===== src/rtl/zmips_wb_queue.sv =====
// Write-back queue in front of the zmips register file write port.
// In-order drain, one entry per cycle, with youngest-match read forwarding.
module zmips_wb_fwd #(
  parameter int DEPTH  = 4,
  parameter int DATA_W = 32
) (
  input  logic [DEPTH-1:0]             vld,   // index 0 is the oldest entry
  input  logic [DEPTH-1:0][4:0]        addr,
  input  logic [DEPTH-1:0][DATA_W-1:0] data,
  input  logic [4:0]                   rd_addr,
  output logic                         hit,
  output logic [DATA_W-1:0]            fwd_data
);
  always_comb begin
    hit      = 1'b0;
    fwd_data = '0;
    // Scanning oldest to youngest lets the last match win.
    for (int i = 0; i < DEPTH; i++) begin
      if (vld[i] && addr[i] == rd_addr && rd_addr != 5'd0 && rd_addr != 5'd31) begin
        hit      = 1'b1;
        fwd_data = data[i];
      end
    end
  end
endmodule

module zmips_wb_queue #(
  parameter int DEPTH  = 4,
  parameter int DATA_W = 32
) (
  input  logic                       clk,
  input  logic                       rst,
  input  logic                       enq_valid,
  input  logic [4:0]                 enq_addr,
  input  logic [DATA_W-1:0]          enq_data,
  output logic                       enq_ready,
  input  logic                       drain_hold,
  output logic                       wr,
  output logic [4:0]                 wr_addr,
  output logic [DATA_W-1:0]          wr_data,
  input  logic [4:0]                 rd_addr_0,
  input  logic [4:0]                 rd_addr_1,
  output logic                       fwd_hit_0,
  output logic                       fwd_hit_1,
  output logic [DATA_W-1:0]          fwd_data_0,
  output logic [DATA_W-1:0]          fwd_data_1,
  output logic [$clog2(DEPTH):0]     count,
  output logic                       full,
  output logic                       empty
);
  localparam int PTR_W = $clog2(DEPTH);
  localparam int CNT_W = PTR_W + 1;
  localparam int NUM_RD = 2;

  logic [DEPTH-1:0][4:0]        ent_addr;
  logic [DEPTH-1:0][DATA_W-1:0] ent_data;
  logic [DEPTH-1:0]             ent_vld;
  logic [PTR_W-1:0]             head, tail;
  logic                         push, pop;

  assign full      = (count == CNT_W'(DEPTH));
  assign empty     = (count == '0);
  assign enq_ready = !full;
  // Writes to r0 and r31 finish the handshake but never occupy a slot.
  assign push      = enq_valid && enq_ready && enq_addr != 5'd0 && enq_addr != 5'd31;
  assign pop       = wr;

  assign wr      = !empty && !drain_hold;
  assign wr_addr = empty ? '0 : ent_addr[head];
  assign wr_data = empty ? '0 : ent_data[head];

  always_ff @(posedge clk or posedge rst) begin
    if (rst) begin
      head    <= '0;
      tail    <= '0;
      count   <= '0;
      ent_vld <= '0;
    end else begin
      if (pop) begin
        ent_vld[head] <= 1'b0;
        head          <= head + 1'b1;
      end
      if (push) begin
        ent_vld[tail] <= 1'b1;
        tail          <= tail + 1'b1;
      end
      case ({push, pop})
        2'b10:   count <= count + 1'b1;
        2'b01:   count <= count - 1'b1;
        default: count <= count;
      endcase
    end
  end

  // Payload needs no reset; validity is tracked by ent_vld and count.
  always_ff @(posedge clk) begin
    if (push) begin
      ent_addr[tail] <= enq_addr;
      ent_data[tail] <= enq_data;
    end
  end

  logic [DEPTH-1:0]             ord_vld;
  logic [DEPTH-1:0][4:0]        ord_addr;
  logic [DEPTH-1:0][DATA_W-1:0] ord_data;

  for (genvar k = 0; k < DEPTH; k++) begin : g_rot
    assign ord_vld[k]  = ent_vld[head + PTR_W'(k)];
    assign ord_addr[k] = ent_addr[head + PTR_W'(k)];
    assign ord_data[k] = ent_data[head + PTR_W'(k)];
  end

  logic [NUM_RD-1:0][4:0]        rd_addr;
  logic [NUM_RD-1:0]             hit;
  logic [NUM_RD-1:0][DATA_W-1:0] fdata;

  assign rd_addr = {rd_addr_1, rd_addr_0};

  for (genvar p = 0; p < NUM_RD; p++) begin : g_fwd
    zmips_wb_fwd #(.DEPTH(DEPTH), .DATA_W(DATA_W)) u_fwd (
      .vld      (ord_vld),
      .addr     (ord_addr),
      .data     (ord_data),
      .rd_addr  (rd_addr[p]),
      .hit      (hit[p]),
      .fwd_data (fdata[p])
    );
  end

  assign fwd_hit_0  = hit[0];
  assign fwd_hit_1  = hit[1];
  assign fwd_data_0 = fdata[0];
  assign fwd_data_1 = fdata[1];
endmodule


===== config.mk =====
export PLATFORM = asap7
export DESIGN_NAME = zmips_wb_queue
export DESIGN_NICKNAME = d
export VERILOG_FILES = /design/src/rtl/zmips_wb_queue.sv
export SDC_FILE = /design/constraint.sdc
export NUM_CORES = 1
export LEC_CHECK = 0
export ABC_AREA = 1
export BUFFER_PORTS_ARGS = -buffer_cell BUFx3_ASAP7_75t_R
export CORE_MARGIN = 1
export CORE_UTILIZATION = 50
export CORNER = BC
export DETAILED_ROUTE_END_ITERATION = 8
export PLACE_DENSITY = 0.71
export SYNTH_ARGS = -nofsm -noshare
export SYNTH_HDL_FRONTEND = slang
export SYNTH_SLANG_ARGS = --single-unit
export TNS_END_PERCENT = 100

===== constraint.sdc =====
# times in ps, capacitances in fF
create_clock -name clk -period 520 [get_ports clk]
set_input_delay 104 -clock clk [delete_from_list [all_inputs] [get_ports clk]]
set_output_delay 104 -clock clk [all_outputs]
set_load 0.5 [all_outputs]

==> results_dict.tcl, run 1 <==
set metrics [dict create \
    critical_path.max_fanout 55 \
    initialDrtViolationCount 293 \
    syn_inst 2053 \
    first_pass_iters 4 \
    synthDistinctLibCells 34 \
    synth_area_um2 225 \
    clockBufferDepth 2 \
    worstPathCellList "BUFx6f -> BUFx12f -> NOR2x1 -> NOR2x1 -> NAND2x1 -> AOI21x1 -> OAI21x1 -> NOR2x2 -> BUFx5 -> NAND3x1 -> AOI21x1 -> OAI21x1 -> BUFx3" \
    insertion_delay_ps 67 \
    cp-end-kind "primary output" \
    finalHoldViolCount 0 \
    rsz0062_at_grt "false" \
    setup_violations 0 \
    critPathLaunchType "flop" \
    grt_max_degree 81 \
    critPathTopFamily "simple AND/OR/NAND/NOR gates" \
    worstSetupPathType "reg -> out" \
    r2r_setup_slack_ps 215 \
    grt_pass1_vias 16100 \
    tightest_slew_ps 188 \
    postRouteAntennaNets 0 \
    synth-main-ff-cell "DFFHQNx1" \
    fmax_mhz 1950 \
    synth_area_leaders "DFFHQNx1 19%, AO21x1 13%, NAND2x1 12%" \
    outcome "finished, final reports clean" \
    dp_slack_ps 56.1 \
    vias_per_cell 7.76 \
    worst-path-buf-inv 4 \
    hold_path_class "reg -> reg" \
    skew_ps 4.16 \
    period_needed_ps 512 \
    syn-mean-instance-area_um2 0.109 \
    hold_buffers 0 \
    timing.setup.tns_ps 0 \
    drv_cap 0 \
    num_rows 78 \
    clk_pin_slew_ps 13 \
    initial_core_util_pct 50.4 \
    cts_root_buf "BUFx4" \
    wl_per_cell_um 2.41 \
    yosysTopAreaCell "DFFHQNx1" \
    routed_wirelength_mm 5.58 \
    grt_overflow_total 0 \
    port_buffers 160 \
    grt_pass1_wl_mm 8.46 \
    area_growth_pct 8.98 \
    n_antenna_cell 0 \
    cp.required_ps 416 \
    min_period_over_period_pct 98.5 \
    layout-drive-gt1-share_pct 28.7 \
    ctsHtreeMaxLevel 4 \
    slowest_delay_ps 43 \
    synth_top_area_share_pct 19.2 \
    fp.coreArea_um2 446 \
    crit_arrival_ps 408 \
    cp_slowest_cell "DFFASRHQNx1" \
    die_h_um 23.2 \
    grt_use_total_pct 12.4 \
    async_reset_ff_share_pct 6.92 \
    place_congestion 0.594 \
    io_pins 161 \
    cts.sinks 159 \
    slew_violations 0 \
    yosys_warnings 1 \
    drc 0 \
    cts_tree "done" \
    ys_seq_area_share_pct 21.1 \
    fin_ws_ps 7.67 \
    yosysMostFrequentCell "AO21x1" \
    numCtsBuffers 17 \
    synth-seq-cells 159 \
    timing.slew.headroom_pct 41.1 \
    fin_nets 2192 \
    netlist_top_cells_count "329 x AO21x1, 300 x NAND2x1, 240 x NOR2x1, 190 x OAI21x1, 172 x AND2x2" \
    dieArea_um2 538 \
    fp.dieW_um 23.2 \
    num_vias 17900 \
    hpwl_mm 3.90 \
]
## layout make-up
type	instances	area, um2
Multi-Input combinational cell	1614	161
Tap cell	156	4.55
Clock buffer	23	4.49
Sequential cell	159	47.3
Tie cell	11	0.481
Clock inverter	9	1.08
Fill cell	2452	201
Timing Repair Buffer	221	21.0
Inverter	117	5.21
## state kept, by name, indices dropped and copies added (netlist names)
name and count:
ent_data 128, ent_vld 4, ent_addr 20, head 2
count 3, tail 2
## metrics by stage
stage          cell area, um2  hold WS (ps)  cells  util (%)
3_5_place_dp              236          41.6   2255      52.8
5_1_grt                   245          42.7   2310      54.9
3_3_place_gp              236          41.1   2255      52.8
2_1_floorplan             225          39.7   2063         -
6_report                  245          41.9   2310      54.9
4_1_cts                   241          41.7   2288      54.2
## placed cells by master (no fill, tap or decap), types with 4 or more instances in the layout
cell,n
AO21x1,329
NOR2x1,236
INVx1,114
OR2x2,6
NAND3x1,67
XOR2x2,20
NAND2x1,293
OAI21x1,190
BUFx10,16
OR3x2,4
NOR2x2,8
AOI21x1,108
NAND2x2,9
AND2x2,172
BUFx3,195
DFFASRHQNx1,11
AND3x1,18
TIEHIx1,11
BUFx6f,18
OA21x2,137
DFFHQNx1,148
## final timing paths
| path | from | to | cells past startpoint |
|---|---|---|---|
| worst max-delay path | head[0] | fwd_data_0[17] | 13 |
| worst min-delay path | ent_vld[2] | ent_vld[2] | 1 |
| worst max register to register | count[1] | ent_data[68] | 8 |
| worst min register to register | ent_vld[2] | ent_vld[2] | 1 |
| max in group asynchronous | rst | ent_vld[2] | 2 |
| min in group asynchronous | rst | count[0] | 2 |
## repair_timing
action / 4_1_cts / 5_1_grt
resized for setup: 4 / 26
pin swaps: 0 / 7
setup endpoints to repair: 56 / 62
gates cloned: 0 / 3
setup buffers: 1 / 19
## worst reg2reg max path, stage delays in order, from the launching register on
cell,delay (ps)
DFFASRHQNx1,57
AND3x1,23
INVx1,9
AND2x2,16
NAND3x1,22
OR3x2,62
BUFx6f,41
NAND2x1,49
OA21x2,18
## cells by family after synthesis
kind of cell	count (synthesis)	synth area share (%)
AO/OA/AOI/OAI	767	34.7
XOR/XNOR	23	1.65
buffers and inverters	282	8.04
flip-flops	159	21.1
other	1	0.0195
AND/OR/NAND/NOR	821	34.5
## routing by layer
metal | global-route usage, % | wire length, um
M5 | 2.69 | 127
M3 | 24.8 | 2720
M2 | 29.4 | 2110
M4 | 3.49 | 625
M6 | 0 | 0
M7 | 0 | 0
Power of run 1 is left out: the tool's default activity adds up to more than one toggle a clock period on the data nets, which glitch-free logic cannot reach.
==> inputs of run 2 (changes only) <==
Settings changed: ABC_AREA 1 to 0, RECOVER_POWER set to 25, SLEW_MARGIN set to 20.
==> results_dict.tcl, run 2 <==
set metrics [dict create \
    outcome "finished, final reports clean" \
    seq_area_um2 47.3 \
    timing.rr.start "count[0]" \
    critPathTopFamily "compound AO/OA/AOI/OAI gates" \
    finalHoldViolCount 0 \
    area_growth_pct 10.2 \
    syn_inst 1770 \
    finish.utilization_pct 55.7 \
    synthDistinctLibCells 37 \
    drc 0 \
    grt_max_degree 100 \
    postRouteAntennaNets 0 \
    num_vias 16400 \
    final_common_cell "AO21x1" \
    timing.setup.tns_ps 0 \
    grt_pass1_wl_mm 7.51 \
    dr_wl_m3_mm 2.33 \
    ys_seq_area_share_pct 23.9 \
    ctsHtreeMaxLevel 4 \
    syn-mean-instance-area_um2 0.112 \
    yosysMostFrequentCell "AO21x1" \
    grt_use_total_pct 12.2 \
    tightest_slew_ps 250 \
    dieArea_um2 480 \
    mostFrequentLayoutCells "314 x AO21x1, 192 x BUFx3, 157 x NOR2x1" \
    cts_tree "done" \
    cts_root_buf "BUFx4" \
    grt_overflow_total 0 \
    crit_arrival_ps 412 \
    period_needed_ps 516 \
    port_buffers 160 \
    largest_reg_flops 128 \
    worstSetupPathType "reg -> out" \
    netlist_top_cells_count "314 x AO21x1, 158 x NOR2x1, 149 x BUFx2, 148 x DFFHQNx1, 140 x AND2x2" \
    fp.coreArea_um2 392 \
    worst-path-buf-inv 3 \
    hpwl_mm 3.34 \
    min_from "ent_data[110]" \
    power_switching_mw 2.26 \
    fin_cells 2015 \
    critical_path.max_fanout 8 \
    cp_slowest_cell "DFFASRHQNx1" \
    clk_pin_slew_ps 13 \
    numCtsBuffers 17 \
    synth-main-ff-cell "DFFHQNx1" \
    grt_use_m2_pct 29.2 \
    whs_path_depth 2 \
    ff2ff_path_depth 7 \
    setup_violations 0 \
    dp_cells 1961 \
    critPathLaunchType "flop" \
    dp_slack_ps 12.4 \
    insertion_delay_ps 64 \
    io_pins 161 \
    dr_wl_m4_um 661 \
    slew_violations 0 \
    skew_ps 3.46 \
    rsz0062_at_grt "true" \
    wl_m2_mm 1.91 \
    worstPathCellList "BUFx12 -> BUFx12f -> NAND2x2 -> OA211x2 -> AOI211x1 -> OR5x1 -> OR5x2 -> OA211x2 -> OA211x2 -> AO221x1 -> BUFx3" \
    top_register "ent_data" \
    p_int_mw 3.47 \
    fin_ws_ps 3.86 \
    num_rows 73 \
    synth_area_leaders "DFFHQNx1 22%, AO21x1 14%, OA211x2 8.1%" \
    crit_start "head[0]" \
    layout-drive-gt1-share_pct 42.5 \
    grtUsagem4_pct 3.89 \
    cts.sinks 159 \
    min_to "ent_data[110]" \
    pwr-share-comb_pct 70.4 \
    hold_ws_ps 49.0 \
    swShare_pct 39.4 \
    fillers 2087 \
    routed_wirelength_mm 5.04 \
    min_period_over_period_pct 99.3 \
    p_leak_nw 152 \
    multi_input_area_um2 134 \
    synth-seq-cells 159 \
    cp-end-kind "primary output" \
    initial_core_util_pct 50.6 \
    synth_top_area_share_pct 21.8 \
    async_reset_ff_share_pct 6.92 \
    power.clock.fraction_pct 9.3 \
    top_usage_layer "M2" \
    grtUsagem3_pct 23.6 \
    fmax_mhz 1940 \
    wl_per_cell_um 2.50 \
    slowest_delay_ps 51 \
    yosys_warnings 1 \
    place_congestion 0.621 \
    drv_cap 0 \
    timing.slew.headroom_pct 21.8 \
    r2r-end "ent_data[108]" \
    r2r_setup_slack_ps 221 \
    synth_area_um2 198 \
    reg_top3 "ent_data x128, ent_addr x20, ent_vld x4" \
    vdd_ir_drop_max_mv 6.05 \
    grt_pass1_vias 14200 \
    crit_top_cell "OA211x2" \
    cp.required_ps 416 \
    vias_per_cell 8.12 \
    die_h_um 21.9 \
    yosysTopAreaCell "DFFHQNx1" \
    n_antenna_cell 0 \
    first_pass_iters 4 \
    p_seq_share_pct 20.3 \
    clockBufferDepth 2 \
    initialDrtViolationCount 380 \
    hold_path_class "reg -> reg" \
    fin_nets 1909 \
    power.density_nw_per_um2 26300 \
    fp.dieW_um 21.9 \
]
==> run 2: timing repair <==
action | 4_1_cts | 5_1_grt
hold buffers | 0 | 0
cloned | 3 | 2
gates resized for setup | 5 | 31
pin swaps | 2 | 13
setup buffers | 0 | 18
setup endpoints to repair | 53 | 59
==> run 2: how the worst max path moves through the flow <==
stage	to	slack [ps]	depth (start not counted)
5_1_grt	fwd_data_0[19]	-6	11
3_3_place_gp	fwd_data_0[19]	17	10
4_1_cts	fwd_data_0[19]	0.4	10
6_report	fwd_data_0[19]	4	11
2_1_floorplan	fwd_data_0[21]	56	12
3_5_place_dp	fwd_data_0[20]	12	10
==> run 2: through the flow <==
| step | total power, mW | area (um2) |
|---|---|---|
| 2_1_floorplan | 4.48 | 199 |
| 3_3_place_gp | 5.02 | 208 |
| 3_5_place_dp | 5.05 | 208 |
| 4_1_cts | 5.59 | 215 |
| 5_1_grt | 5.91 | 218 |
| 6_report | 5.73 | 218 |
==> run 2: worst reg2reg max path, delay by kind of cell, from the launching register on <==
| kind | cells | stage delay (ps) |
|---|---|---|
| buf+inv | 1 | 48 |
| compound gates | 1 | 16 |
| simple gates | 5 | 180 |
| flops | 1 | 51 |
==> run 2: kinds of logic after synthesis <==
kind of cell	count (synthesis)	share of synthesized area, %
other	1	0.0221
buffers and inverters	268	8.70
AND/OR/NAND/NOR	624	28.4
XOR/XNOR	37	3.00
AO/OA/AOI/OAI	681	36.0
flip-flops	159	23.9
==> run 2: routing by layer <==
metal	vias to the layer above	share of wire, %
M1	6305	-
M2	8804	38
M3	1129	46
M4	121	13
M5	0	2.5
M6	0	0
M7	-	0
==> run 2: final cells by class <==
cell class              count  area share [%]
clock inverters             2           0.194
well taps                 146            1.95
repair buffers            216            9.40
inverters                 108            2.20
clock buffers              28            2.89
flip-flops and latches    159            21.7
tie cells                  11           0.220
multi-input cells        1345            61.5
==> run 2: power groups by stage <==
stage	combinational, mW	sequential [mW]	clock (mW)
CTS	3.90	1.16	0.538
global route	4.17	1.18	0.553
finish	4.03	1.16	0.535
global placement	3.84	1.17	0
detailed placement	3.87	1.17	0
floorplan	3.32	1.15	0
Power figures use the tool's default switching activity.
==> inputs of run 3 (changes only) <==
==> constraint.sdc (replaced) <==
# times in ps, capacitances in fF
create_clock -name clk -period 520 [get_ports clk]
set_input_delay 78 -clock clk [delete_from_list [all_inputs] [get_ports clk]]
set_output_delay 78 -clock clk [all_outputs]
set_load 0.5 [all_outputs]
==> results_dict.tcl, run 3 (synthesis results as in run 2) <==
set metrics [dict create \
    outcome "finished, final reports clean" \
    grtUsagem4_pct 4.32 \
    num_rows 73 \
    finalHoldViolCount 0 \
    io_pins 161 \
    p_int_mw 3.35 \
    r2r_setup_slack_ps 171 \
    mostFrequentLayoutCells "314 x AO21x1, 180 x BUFx3, 158 x NOR2x1" \
    cp.required_ps 442 \
    period_needed_ps 509 \
    hpwl_mm 3.38 \
    crit_start "head[1]" \
    tightest_slew_ps 261 \
    postRouteAntennaNets 0 \
    numCtsBuffers 17 \
    min_period_over_period_pct 97.9 \
    setup_violations 0 \
    r2r-end "ent_data[113]" \
    dp_cells 1960 \
    fp.dieW_um 21.9 \
    n_antenna_cell 0 \
    reg_top3 "ent_data x128, ent_addr x20, ent_vld x4" \
    drv_cap 0 \
    top_usage_layer "M2" \
    grt_use_m2_pct 28.2 \
    insertion_delay_ps 65 \
    wl_per_cell_um 2.48 \
    power.density_nw_per_um2 26000 \
    grt_use_total_pct 12.1 \
    slowest_delay_ps 49 \
    fmax_mhz 1960 \
    cp_slowest_cell "DFFASRHQNx1" \
    layout-drive-gt1-share_pct 41.4 \
    cts_tree "done" \
    place_congestion 0.579 \
    timing.setup.tns_ps 0 \
    fin_cells 1997 \
    critical_path.max_fanout 35 \
    total_power_mw 5.58 \
    critPathLaunchType "flop" \
    timing.slew.headroom_pct 18.4 \
    dieArea_um2 480 \
    hold_path_class "in -> async" \
    num_vias 16200 \
    power_switching_mw 2.23 \
    swShare_pct 40.0 \
    top_register "ent_data" \
    fp.coreArea_um2 392 \
    critPathTopFamily "compound AO/OA/AOI/OAI gates" \
    drc 0 \
    crit_top_cell "OA211x2" \
    skew_ps 4.94 \
    grt_pass1_wl_mm 7.53 \
    ff2ff_path_depth 7 \
    first_pass_iters 5 \
    port_buffers 160 \
    power.clock.fraction_pct 8.6 \
    fin_nets 1890 \
    largest_reg_flops 128 \
    slew_violations 0 \
    vias_per_cell 8.11 \
    clockBufferDepth 2 \
    cp-end-kind "primary output" \
    worst-path-buf-inv 2 \
    clk_pin_slew_ps 15 \
    final_common_cell "AO21x1" \
    hold_buffers 0 \
    cts.sinks 159 \
    area_growth_pct 8.27 \
    initialDrtViolationCount 431 \
    vdd_ir_drop_max_mv 8.39 \
    cts_root_buf "BUFx4" \
    p_leak_nw 148 \
    worstSetupPathType "reg -> out" \
    initial_core_util_pct 50.6 \
    die_h_um 21.9 \
    ctsHtreeMaxLevel 4 \
    worstPathCellList "BUFx3 -> OA211x2 -> OA21x2 -> OR5x1 -> OR5x1 -> OA211x2 -> OA211x2 -> AO221x1 -> BUFx3" \
    crit_arrival_ps 431 \
    routed_wirelength_mm 4.95 \
    fillers 2125 \
    grt_overflow_total 0 \
    pwr-share-comb_pct 70.6 \
    p_seq_share_pct 20.8 \
    grt_pass1_vias 14600 \
    grt_max_degree 132 \
    grtUsagem3_pct 24.1 \
    timing.rr.start "count[0]" \
    rsz0062_at_grt "false" \
]
==> run 3: cell count changes in the layout (fill, tap and decap cells not counted), sizes merged <==
cell   before  now
INV       109  114
BUF       244  223
OA211     141  139
==> run 3: cell type report <==
| class | instances | area [um2] | area share, % |
|---|---|---|---|
| sequential | 159 | 47.3 | 22.1 |
| timing repair buffer | 199 | 18.1 | 8.43 |
| inverter | 108 | 4.78 | 2.23 |
| tie | 11 | 0.481 | 0.224 |
| clock buffer | 24 | 5.02 | 2.34 |
| multi-input combinational | 1343 | 134 | 62.3 |
| clock inverter | 7 | 0.919 | 0.428 |
| tap | 146 | 4.26 | 1.99 |
==> run 3: power by group through the flow <==
stage	Sequential [mW]	Combinational [mW]	Clock (mW)
CTS	1.16	3.90	0.480
global route	1.18	4.10	0.495
floorplan	1.15	3.32	0
global placement	1.18	3.84	0
finish	1.16	3.94	0.478
detailed placement	1.18	3.87	0
==> run 3: worst max path at each step <==
stage               cells past startpoint             end  slack (ps)
floorplan                              12  fwd_data_0[21]         108
global placement                       10  fwd_data_0[19]          54
detailed placement                     10  fwd_data_0[20]          49
CTS                                     9  fwd_data_0[20]          13
global route                            9  fwd_data_0[11]           2
finish                                  9   fwd_data_0[6]          11
==> run 3: per-stage QoR <==
stage / hold slack, ps / util [%] / worst slack (ps) / instance area [um2]
6_report: 25.4 / 54.7 / 10.8 / 214
4_1_cts: 24.3 / 54.8 / 12.6 / 214
5_1_grt: 22.6 / 54.7 / 2.46 / 214
3_3_place_gp: 48.3 / 53.1 / 53.9 / 208
3_5_place_dp: 48.2 / 53.1 / 49.0 / 208
2_1_floorplan: 46.4 / - / 108 / 199
==> run 3: layer usage <==
layer / wire, um / vias up
M5: 102 / 2
M4: 641 / 119
M6: 4 / 0
M7: 0 / -
M3: 2340 / 1091
M1: - / 6262
M2: 1860 / 8713
==> run 3: repair_timing <==
item / in CTS / in global routing
gates resized for setup: 0 / 0
setup buffers: 5 / 0
pin swaps: 0 / 1
cloned: 0 / 1
endpoints found under the setup margin: 58 / 21
hold endpoints to repair: 0 / 0
